## src/rtl/crash_event_ctrl_pkg.sv

```systemverilog
// Shared game status codes, BCD widths and FSM state types
// for the frame-level crash event controller.
package crash_event_ctrl_pkg;

    localparam int GAME_STATUS_BIT_LEN = 3;
    localparam int BCD_DIGIT_W = 4;
    localparam int BCD_DIGITS = 4;

    localparam logic [GAME_STATUS_BIT_LEN-1:0] ST_PAUSE  = 3'b000;
    localparam logic [GAME_STATUS_BIT_LEN-1:0] ST_RUN    = 3'b001;
    localparam logic [GAME_STATUS_BIT_LEN-1:0] ST_PRERUN = 3'b010;
    localparam logic [GAME_STATUS_BIT_LEN-1:0] ST_OVER   = 3'b011;

    typedef enum logic {
        EN_IDLE,
        EN_EXPLODE
    } enemy_st_e;

    typedef enum logic [1:0] {
        PL_ALIVE,
        PL_INVULN,
        PL_DEAD
    } player_st_e;

endpackage

```

## src/rtl/crash_event_ctrl_if.sv

```systemverilog
// Bundle between the game controller, renderers and the
// crash event controller.
interface crash_event_ctrl_if;
    import crash_event_ctrl_pkg::*;

    logic [GAME_STATUS_BIT_LEN-1:0] game_status_i;
    logic                           frame_end_i;
    logic                           crash_enemy_bullet_i;
    logic                           crash_me_enemy_i;
    logic                           enemy_hit_o;
    logic                           me_hit_o;
    logic                           explode_o;
    logic [1:0]                     explode_step_o;
    logic                           invuln_o;
    logic [15:0]                    score_o;
    logic [1:0]                     lives_o;
    logic                           gameover_req_o;

    modport master (
        output game_status_i, frame_end_i,
        output crash_enemy_bullet_i, crash_me_enemy_i,
        input  enemy_hit_o, me_hit_o, explode_o, explode_step_o,
        input  invuln_o, score_o, lives_o, gameover_req_o
    );

    modport slave (
        input  game_status_i, frame_end_i,
        input  crash_enemy_bullet_i, crash_me_enemy_i,
        output enemy_hit_o, me_hit_o, explode_o, explode_step_o,
        output invuln_o, score_o, lives_o, gameover_req_o
    );

endinterface

```

## src/rtl/crash_event_ctrl_bcd_counter4.sv

```systemverilog
// Four-digit BCD incrementer that sticks at 9999 instead of
// wrapping; sync clear has priority over increment.
module bcd_counter4
    import crash_event_ctrl_pkg::*;
(
    input  logic                              clk_vga,
    input  logic                              rst_n,
    input  logic                              clr,
    input  logic                              inc,
    output logic [BCD_DIGITS*BCD_DIGIT_W-1:0] count
);

    logic [BCD_DIGITS*BCD_DIGIT_W-1:0] nxt;
    logic [BCD_DIGIT_W-1:0]            dig;
    logic                              carry;

    // Ripple a +1 through the digits; carry out means all nines
    always_comb begin
        nxt   = count;
        dig   = '0;
        carry = 1'b1;
        for (int i = 0; i < BCD_DIGITS; i++) begin
            dig = count[i*BCD_DIGIT_W +: BCD_DIGIT_W];
            if (carry) begin
                if (dig == 4'd9) begin
                    nxt[i*BCD_DIGIT_W +: BCD_DIGIT_W] = '0;
                end else begin
                    nxt[i*BCD_DIGIT_W +: BCD_DIGIT_W] = dig + 1'b1;
                    carry = 1'b0;
                end
            end
        end
    end

    // Hold at 9999 when the ripple would overflow
    always_ff @(posedge clk_vga or negedge rst_n) begin
        if (!rst_n) begin
            count <= '0;
        end else if (clr) begin
            count <= '0;
        end else if (inc && !carry) begin
            count <= nxt;
        end
    end

endmodule

```

## src/rtl/crash_event_ctrl.sv

```systemverilog
// Collapses per-pixel crash flags into one event per frame and
// runs explosion, score, lives and invulnerability state.
module crash_event_ctrl
    import crash_event_ctrl_pkg::*;
#(
    parameter int LIVES_INIT      = 3,
    parameter int EXPLODE_STEPS   = 4,
    parameter int FRAMES_PER_STEP = 4,
    parameter int INVULN_FRAMES   = 60
) (
    input  logic               clk_vga,
    input  logic               rst_n,
    crash_event_ctrl_if.slave  bus
);

    localparam logic [1:0] LIVES_RST = 2'(LIVES_INIT);
    localparam logic [1:0] STEP_LAST = 2'(EXPLODE_STEPS - 1);
    localparam logic [3:0] FRM_LAST  = 4'(FRAMES_PER_STEP - 1);
    localparam logic [5:0] INV_LAST  = 6'(INVULN_FRAMES - 1);

    logic [GAME_STATUS_BIT_LEN-1:0] prev_status;
    logic       run, start, eval;
    logic       eb_seen, me_seen, hit_eb, hit_me;
    enemy_st_e  en_st;
    player_st_e pl_st;
    logic [3:0] fcnt;
    logic [1:0] step;
    logic [5:0] icnt;
    logic [1:0] lives;
    logic       enemy_hit, me_hit, explode, invuln, gameover;
    logic       score_inc;

    assign run    = bus.game_status_i == ST_RUN;
    assign start  = run && (prev_status == ST_PRERUN);
    assign eval   = run && bus.frame_end_i && !start;
    assign hit_eb = eb_seen | bus.crash_enemy_bullet_i;
    assign hit_me = me_seen | bus.crash_me_enemy_i;

    assign score_inc = eval && (en_st == EN_IDLE) && hit_eb;

    // Remember last cycle's status to catch the game start edge
    always_ff @(posedge clk_vga or negedge rst_n) begin
        if (!rst_n) prev_status <= ST_PAUSE;
        else        prev_status <= bus.game_status_i;
    end

    // Sticky per-frame crash flags, only live while running
    always_ff @(posedge clk_vga or negedge rst_n) begin
        if (!rst_n) begin
            eb_seen <= 1'b0;
            me_seen <= 1'b0;
        end else if (!run || bus.frame_end_i) begin
            eb_seen <= 1'b0;
            me_seen <= 1'b0;
        end else begin
            if (bus.crash_enemy_bullet_i) eb_seen <= 1'b1;
            if (bus.crash_me_enemy_i)     me_seen <= 1'b1;
        end
    end

    // Enemy hit / explosion animation sequencer
    always_ff @(posedge clk_vga or negedge rst_n) begin
        if (!rst_n) begin
            en_st     <= EN_IDLE;
            fcnt      <= '0;
            step      <= '0;
            explode   <= 1'b0;
            enemy_hit <= 1'b0;
        end else begin
            enemy_hit <= 1'b0;
            if (start) begin
                en_st   <= EN_IDLE;
                fcnt    <= '0;
                step    <= '0;
                explode <= 1'b0;
            end else if (eval) begin
                unique case (en_st)
                    EN_IDLE: begin
                        if (hit_eb) begin
                            enemy_hit <= 1'b1;
                            en_st     <= EN_EXPLODE;
                            fcnt      <= '0;
                            step      <= '0;
                            explode   <= 1'b1;
                        end
                    end
                    EN_EXPLODE: begin
                        if (fcnt == FRM_LAST) begin
                            fcnt <= '0;
                            if (step == STEP_LAST) begin
                                en_st   <= EN_IDLE;
                                step    <= '0;
                                explode <= 1'b0;
                            end else begin
                                step <= step + 1'b1;
                            end
                        end else begin
                            fcnt <= fcnt + 1'b1;
                        end
                    end
                endcase
            end
        end
    end

    // Player lives, invulnerability window and game-over request
    always_ff @(posedge clk_vga or negedge rst_n) begin
        if (!rst_n) begin
            pl_st    <= PL_ALIVE;
            lives    <= LIVES_RST;
            icnt     <= '0;
            invuln   <= 1'b0;
            gameover <= 1'b0;
            me_hit   <= 1'b0;
        end else begin
            me_hit <= 1'b0;
            if (start) begin
                pl_st    <= PL_ALIVE;
                lives    <= LIVES_RST;
                icnt     <= '0;
                invuln   <= 1'b0;
                gameover <= 1'b0;
            end else if (eval) begin
                unique case (pl_st)
                    PL_ALIVE: begin
                        if (hit_me) begin
                            me_hit <= 1'b1;
                            lives  <= lives - 1'b1;
                            if (lives == 2'd1) begin
                                pl_st    <= PL_DEAD;
                                gameover <= 1'b1;
                            end else begin
                                pl_st  <= PL_INVULN;
                                icnt   <= '0;
                                invuln <= 1'b1;
                            end
                        end
                    end
                    PL_INVULN: begin
                        if (icnt == INV_LAST) begin
                            pl_st  <= PL_ALIVE;
                            invuln <= 1'b0;
                        end else begin
                            icnt <= icnt + 1'b1;
                        end
                    end
                    PL_DEAD: begin
                        pl_st <= PL_DEAD;
                    end
                    default: begin
                        pl_st <= PL_ALIVE;
                    end
                endcase
            end
        end
    end

    bcd_counter4 u_score (
        .clk_vga (clk_vga),
        .rst_n   (rst_n),
        .clr     (start),
        .inc     (score_inc),
        .count   (bus.score_o)
    );

    assign bus.enemy_hit_o    = enemy_hit;
    assign bus.me_hit_o       = me_hit;
    assign bus.explode_o      = explode;
    assign bus.explode_step_o = step;
    assign bus.invuln_o       = invuln;
    assign bus.lives_o        = lives;
    assign bus.gameover_req_o = gameover;

endmodule

```

## src/flat_wrapper.sv

```systemverilog
// flat-port wrapper written by rule: the top's interface ports become plain ports
module crash_event_ctrl_flat import crash_event_ctrl_pkg::*;
#(
    parameter int LIVES_INIT      = 3,
    parameter int EXPLODE_STEPS   = 4,
    parameter int FRAMES_PER_STEP = 4,
    parameter int INVULN_FRAMES   = 60
)
  (clk_vga, rst_n, bus_game_status_i, bus_frame_end_i, bus_crash_enemy_bullet_i, bus_crash_me_enemy_i, bus_enemy_hit_o, bus_me_hit_o, bus_explode_o, bus_explode_step_o, bus_invuln_o, bus_score_o, bus_lives_o, bus_gameover_req_o);
  crash_event_ctrl_if bus_i ();
  input  logic clk_vga;
  input  logic rst_n;
  input wire logic [$bits(bus_i.game_status_i)-1:0] bus_game_status_i;
  input wire logic [$bits(bus_i.frame_end_i)-1:0] bus_frame_end_i;
  input wire logic [$bits(bus_i.crash_enemy_bullet_i)-1:0] bus_crash_enemy_bullet_i;
  input wire logic [$bits(bus_i.crash_me_enemy_i)-1:0] bus_crash_me_enemy_i;
  output wire logic [$bits(bus_i.enemy_hit_o)-1:0] bus_enemy_hit_o;
  output wire logic [$bits(bus_i.me_hit_o)-1:0] bus_me_hit_o;
  output wire logic [$bits(bus_i.explode_o)-1:0] bus_explode_o;
  output wire logic [$bits(bus_i.explode_step_o)-1:0] bus_explode_step_o;
  output wire logic [$bits(bus_i.invuln_o)-1:0] bus_invuln_o;
  output wire logic [$bits(bus_i.score_o)-1:0] bus_score_o;
  output wire logic [$bits(bus_i.lives_o)-1:0] bus_lives_o;
  output wire logic [$bits(bus_i.gameover_req_o)-1:0] bus_gameover_req_o;
  assign bus_i.game_status_i = bus_game_status_i;
  assign bus_i.frame_end_i = bus_frame_end_i;
  assign bus_i.crash_enemy_bullet_i = bus_crash_enemy_bullet_i;
  assign bus_i.crash_me_enemy_i = bus_crash_me_enemy_i;
  assign bus_enemy_hit_o = bus_i.enemy_hit_o;
  assign bus_me_hit_o = bus_i.me_hit_o;
  assign bus_explode_o = bus_i.explode_o;
  assign bus_explode_step_o = bus_i.explode_step_o;
  assign bus_invuln_o = bus_i.invuln_o;
  assign bus_score_o = bus_i.score_o;
  assign bus_lives_o = bus_i.lives_o;
  assign bus_gameover_req_o = bus_i.gameover_req_o;
  crash_event_ctrl #(.LIVES_INIT(LIVES_INIT), .EXPLODE_STEPS(EXPLODE_STEPS), .FRAMES_PER_STEP(FRAMES_PER_STEP), .INVULN_FRAMES(INVULN_FRAMES)) u_core (.clk_vga(clk_vga), .rst_n(rst_n), .bus(bus_i));
endmodule
```

## config.mk

```make
export PLATFORM = asap7
export DESIGN_NAME = crash_event_ctrl_flat
export DESIGN_NICKNAME = d
export VERILOG_FILES = /design/src/rtl/crash_event_ctrl_pkg.sv /design/src/rtl/crash_event_ctrl_if.sv /design/src/rtl/crash_event_ctrl_bcd_counter4.sv /design/src/rtl/crash_event_ctrl.sv /design/src/flat_wrapper.sv
export SDC_FILE = /design/constraint.sdc
export NUM_CORES = 1
export LEC_CHECK = 0
export BUFFER_PORTS_ARGS = -buffer_cell BUFx4_ASAP7_75t_R
export CAP_MARGIN = 40
export CORE_ASPECT_RATIO = 0.9
export CORE_MARGIN = 1
export CORE_UTILIZATION = 58
export CORNER = BC
export CTS_CLUSTER_SIZE = 30
export DETAILED_ROUTE_END_ITERATION = 12
export PLACE_DENSITY_LB_ADDON = 0.08
export SYNTH_ARGS = -nofsm -noshare
export SYNTH_HDL_FRONTEND = slang
export SYNTH_SLANG_ARGS = --single-unit
```

## constraint.sdc

```tcl
# times in ps, capacitances in fF
create_clock -name clk_vga -period 250 [get_ports clk_vga]
set_input_delay 75 -clock clk_vga [delete_from_list [all_inputs] [get_ports clk_vga]]
set_output_delay 75 -clock clk_vga [all_outputs]
set_load 2 [all_outputs]
```

==> out/qor.txt, run 1 <==
# fillers: 325
Post-CTS Resized: 0
total grt overflow: 0
Worst Path Arrival: 257 ps
vias in the first global route: 2609
DRC Markers: 0
WL per Instance: 1.66 um
RR Startpoint: u_core.u_score.count[0]
Max Root-Sink Buffers: 2
Worst Min Path Start: bus_game_status_i[1]
hold_buf cts: 0
# rows: 27
CTS tree: done
Die Width: 10.5 um
wl on M2: 255 um
Post CTS Setup Buffer Count: 0
number of DRC markers in iteration 0: 119
Max-Cap Viols: 0
Slew Limit Fails: 0
max_slew headroom: 0.710
CTS buffer count: 5
share of cells above drive strength 1: 0.312
critical path's most frequent cell: AND4x1
Worst Hold Class: primary input to register
Async SR Flop Fraction: 1.00
Critical R2R Capture: u_core.u_score.count[8]
M4 wire len: 71 um
outcome: finished clean
mapped cell area: 37.4 um^2
largest net degree at the start of global routing: 44
critical path class: register to register
PD cells: 19600 nW/um^2
RSZ-0062 raised after global routing: no
worst reg2reg path depth: 6
Syn Inst Count: 272
setup violators final: 0
GRT Resource Usage Total: 0.0884
Final min period: 229 ps
worst clock skew: 4.73 ps
R2R setup slack: 21 ps
YS warnings: 1
CP peak stage delay: 54 ps
leakage: 24.5 nW
Vias/cell: 6.89
Clock Latency Late Sink: 41 ps
Core Region: 61.4 um^2
Tcrit/Tclk final: 0.915
Yosys reg bits: 43
Slew @ Worst Pin: 92.7 ps
post-route ant nets: 0
Worst EP required: 279 ps
final net count: 369
die area: 101 um^2
GPL Wtd Cong: 0.601
Hold Crit Endpoint: u_core.prev_status[1]
Fmax: 4370 MHz
Peak VDD IR: 4.53 mV
cell count of the worst hold path: 1
H-tree lvl count: 2
largest fanout on the critical path: 9
Syn-to-layout area delta: 22.4%
final hold vios: 0
total power: 0.899 mW
clock sinks: 43
Clk Tree Root Cell: BUFx2
total wire length: 690 um
vias: 2865
Die Ht: 9.62 um
Final Hold Slack: 35.4 ps
Synth Flop Type: DFFASRHQNx1
# port buffers: 32
diodes inserted: 0
Setup crit end kind: register
first-pass GRT wire length: 1160 um
crit path cell chain: INVx1, AND4x1, AND4x1, NOR3x1, XNOR2x2, AND2x2
mean post-synth cell area: 0.138 um^2
CP Launch Type: register
First-pass DRT Iterations: 2
synth unique cells: 40
setup TNS: 0 ps
total I/O pin count: 33
WL M3: 342 um
Initial Util: 0.609
clk slew on worst S/H paths: 30 ps
Detailed Place HPWL: 523 um
Worst path slowest cell: DFFASRHQNx1
post-synthesis sequential area ratio: 0.436
==> metal layers <==
metal,part of all wire,GRT usage
M7,0,0
M6,0,0
M5,0.030,0.0282
M4,0.10,0.0221
M3,0.50,0.179
M2,0.37,0.203
==> sequential cells by signal (all words and copies together), names as in the netlist <==
register and cells:
u_core.u_score.count 16, u_core.icnt 6, u_core.fcnt 4, u_core.prev_status 3, u_core.bus.explode_step_o 2, u_core.bus.lives_o 2, u_core.pl_st 2, u_core.bus.enemy_hit_o 1
u_core.bus.explode_o 1, u_core.bus.gameover_req_o 1, u_core.bus.invuln_o 1, u_core.bus.me_hit_o 1, u_core.eb_seen 1, u_core.en_st 1, u_core.me_seen 1
==> kinds of logic after synthesis <==
family / after synthesis / synth area share
other cells: 1 / 0.00117
flops: 43 / 0.436
compound gates: 71 / 0.204
buf+inv: 52 / 0.0737
simple gates: 100 / 0.263
xor+xnor: 5 / 0.0222
==> worst max path at each step <==
| stage | from | depth (start not counted) | slack, ps | endpoint |
|---|---|---|---|---|
| 5_1_grt | u_core.u_score.count[0] | 6 | 16 | u_core.u_score.count[6] |
| 2_1_floorplan | bus_game_status_i[0] | 7 | 10 | u_core.u_score.count[6] |
| 6_report | u_core.u_score.count[0] | 6 | 21 | u_core.u_score.count[8] |
| 3_5_place_dp | bus_game_status_i[0] | 8 | -9 | u_core.u_score.count[12] |
| 3_3_place_gp | bus_game_status_i[0] | 8 | -7 | u_core.u_score.count[12] |
| 4_1_cts | u_core.u_score.count[0] | 6 | 24 | u_core.u_score.count[6] |
==> synth_stat cells (4+ instances only) <==
cell type     n  share of area
AND2x2        6          0.014
AND3x1        9          0.021
AND4x1       10          0.027
AO21x1       22          0.051
AO32x1        4          0.012
AOI21x1       5          0.016
BUFx2         7          0.014
DFFASRHQNx1  43           0.44
INVx1        38          0.044
INVx2         4         0.0062
NAND2x1      18          0.042
NOR2x1        5          0.012
OA21x2       18          0.049
OAI21x1      14          0.044
OR2x2         8          0.019
OR3x1        16          0.037
OR4x1         9          0.025
OR5x1         4          0.012
==> stage by stage <==
step | instance area (um^2) | std cells | setup WS (ps) | util
after floorplan | 39.2 | 314 | 10.1 | -
after detailed placement | 45.0 | 408 | -8.82 | 0.732
after global placement | 45.0 | 408 | -6.60 | 0.732
after global routing | 45.8 | 416 | 15.5 | 0.746
after CTS | 45.8 | 416 | 23.6 | 0.746
final | 45.8 | 416 | 21.4 | 0.746
==> power by group <==
part / switching, mW / internal, mW / total, mW
logic: 0.175 / 0.181 / 0.356
registers: 0.0801 / 0.300 / 0.380
clock network: 0.0875 / 0.0746 / 0.162
total: 0.343 / 0.556 / 0.899
==> layout by cell type, fill, tap and decap left out, drive strengths merged <==
| master | instances |
|---|---|
| AND2 | 9 |
| OAI22 | 1 |
| AND3 | 9 |
| NOR3 | 3 |
| AO32 | 5 |
| BUF | 56 |
| OA31 | 1 |
| AO21 | 23 |
| OA211 | 1 |
| AOI21 | 5 |
| AND5 | 1 |
| AO221 | 1 |
| OR3 | 18 |
| NOR2 | 5 |
| XNOR2 | 5 |
| INV | 44 |
| DFFASRHQN | 43 |
| OR4 | 12 |
| OR2 | 8 |
| AOI211 | 1 |
| OA22 | 1 |
| OA21 | 18 |
| NAND2 | 20 |
| TIEHI | 43 |
| AND4 | 11 |
| OAI21 | 14 |
| OR5 | 4 |
==> cell type report <==
type | instances | area [um^2] | area share
Clock inverter | 1 | 0.0729 | 0.00159
Multi-Input combinational cell | 176 | 18.3 | 0.400
Tie cell | 43 | 1.88 | 0.0411
Tap cell | 54 | 1.57 | 0.0344
Sequential cell | 43 | 16.3 | 0.356
Timing Repair Buffer | 49 | 4.87 | 0.106
Clock buffer | 7 | 0.773 | 0.0169
Inverter | 43 | 2.01 | 0.0439
==> critical path: cells and delay by family (launching register included) <==
family                    cells  cell delay [ps]
and+or+nand+nor               4              115
DFF                           1               54
xor gates and xnor gates      1               24
buffers and inverters         1               21
Power figures use the tool's default switching activity.
==> run 2, diff against run 1 <==
- CAP_MARGIN: 40 -> 20
- CTS_BUF_LIST: unset -> BUFx2_ASAP7_75t_R
==> out/qor.txt, run 2 (synthesis gave the netlist of run 1 again) <==
final core utilization: 0.741 (was 0.746)
first-pass GRT wire length: 1160 um (about the same)
WL per Instance: 1.66 um (about the same)
Peak VDD IR: 4.66 mV (was 4.53 mV)
Die Ht: 9.62 um (unchanged)
CTS tree: done (unchanged)
max_slew headroom: 0.705 (was 0.710)
Final min period: 228 ps (was 229 ps)
GRT Resource Usage Total: 0.0888 (was 0.0884)
# port buffers: 32 (unchanged)
total power: 0.858 mW (was 0.899 mW)
Slew @ Worst Pin: 94.5 ps (was 92.7 ps)
Regs by FF count: u_core.u_score.count x16, u_core.icnt x6, u_core.fcnt x4 (unchanged)
Most flops, register: u_core.u_score.count (unchanged)
number of flip-flops in the largest register: 16 (unchanged)
commonest cells after routing, fill and taps aside: 43 x DFFASRHQNx1, 43 x TIEHIx1, 38 x INVx1, 32 x BUFx4, 22 x AO21x1 (unchanged)
Syn-to-layout area delta: 21.6% (was 22.4%)
share of cells above drive strength 1: 0.312 (unchanged)
CTS buffer count: 5 (unchanged)
Worst Hold Class: primary input to register (unchanged)
die area: 101 um^2 (unchanged)
non-filler cells, final: 416 (unchanged)
worst setup margin: 22.0 ps (was 21.4 ps)
Post-CTS Resized: 0 (unchanged)
Worst Path Arrival: 257 ps (about the same)
total grt overflow: 0 (unchanged)
GPL Wtd Cong: 0.601 (unchanged)
Core Region: 61.4 um^2 (unchanged)
CP Launch Type: register (unchanged)
DRC Markers: 0 (unchanged)
largest fanout on the critical path: 9 (unchanged)
Initial Util: 0.609 (unchanged)
Tcrit/Tclk final: 0.912 (was 0.915)
final hold vios: 0 (unchanged)
Setup crit end kind: register (unchanged)
# rows: 27 (unchanged)
worst clock skew: 4.53 ps (was 4.73 ps)
PD cells: 18900 nW/um^2 (was 19600 nW/um^2)
leakage: 24.1 nW (was 24.5 nW)
clk slew on worst S/H paths: 31 ps (was 30 ps)
final net count: 369 (unchanged)
number of DRC markers in iteration 0: 124 (was 119)
vias: 2851 (was 2865)
clock sinks: 43 (unchanged)
pre-CTS setup slack: -8.82 ps (unchanged)
First-pass DRT Iterations: 3 (was 2)
Clk Tree Root Cell: BUFx2 (unchanged)
H-tree lvl count: 2 (unchanged)
Post CTS Setup Buffer Count: 0 (unchanged)
post-route ant nets: 0 (unchanged)
Fmax: 4390 MHz (was 4370 MHz)
Max Root-Sink Buffers: 2 (unchanged)
RSZ-0062 raised after global routing: no (unchanged)
largest net degree at the start of global routing: 44 (unchanged)
Max-Cap Viols: 0 (unchanged)
Post-Place Cells: 408 (unchanged)
Detailed Place HPWL: 523 um (unchanged)
Worst EP required: 279 ps (about the same)
Vias/cell: 6.85 (was 6.89)
setup violators final: 0 (unchanged)
hold_buf cts: 0 (unchanged)
Slew Limit Fails: 0 (unchanged)
total I/O pin count: 33 (unchanged)
vias in the first global route: 2592 (was 2609)
diodes inserted: 0 (unchanged)
total wire length: 692 um (was 690 um)
critical path class: register to register (unchanged)
Clock Latency Late Sink: 42 ps (was 41 ps)
outcome: finished clean (unchanged)
Die Width: 10.5 um (unchanged)
==> run 2: through the flow <==
step,hold WS [ps],instance area (um^2),TNS (ps)
final,34.4,45.5,0
after global routing,31.2,45.5,0
after CTS,34.1,45.5,0
after detailed placement,43.6,45.0,-45.2
after global placement,41.4,45.0,-30.4
after floorplan,40.2,39.2,0
==> run 2: final cells by class <==
| type | instances | area (um^2) |
|---|---|---|
| clock buffers | 5 | 0.365 |
| multi-input cells | 176 | 18.3 |
| well taps | 54 | 1.57 |
| repair buffers | 49 | 4.87 |
| inverters | 43 | 2.01 |
| tie cells | 43 | 1.88 |
| clock inverters | 3 | 0.190 |
| fillers | 328 | 15.9 |
| flip-flops and latches | 43 | 16.3 |
==> run 2: worst max-delay path, cell delays in order, from the launching register on <==
cell	delay, ps
DFFASRHQNx1	54
INVx1	21
AND4x1	32
AND4x1	45
NOR3x1	24
XNOR2x2	24
AND2x2	14
==> run 2: metal layers <==
layer,track usage,wire length (um)
M5,0.0221,19
M7,0,0
M4,0.0293,72
M2,0.203,258
M3,0.179,342
M6,0,0
==> run 2: worst paths after layout <==
kind,endpoint,slack (ps),depth (start not counted),startpoint
worst max-delay path,u_core.u_score.count[8],22,6,u_core.u_score.count[0]
worst min-delay path,u_core.prev_status[1],34,1,bus_game_status_i[1]
worst max register to register,u_core.u_score.count[8],22,6,u_core.u_score.count[0]
worst min register to register,u_core.me_seen,44,1,u_core.me_seen
max in group asynchronous,u_core.bus.lives_o[0],173,1,rst_n
min in group asynchronous,u_core.bus.me_hit_o,39,1,rst_n
==> run 2: power by group <==
part / leakage (nW) / switching, mW / internal (mW)
clock network: 0.332 / 0.0888 / 0.0323
logic: 19.1 / 0.176 / 0.181
registers: 4.70 / 0.0803 / 0.300
total: 24.1 / 0.345 / 0.513
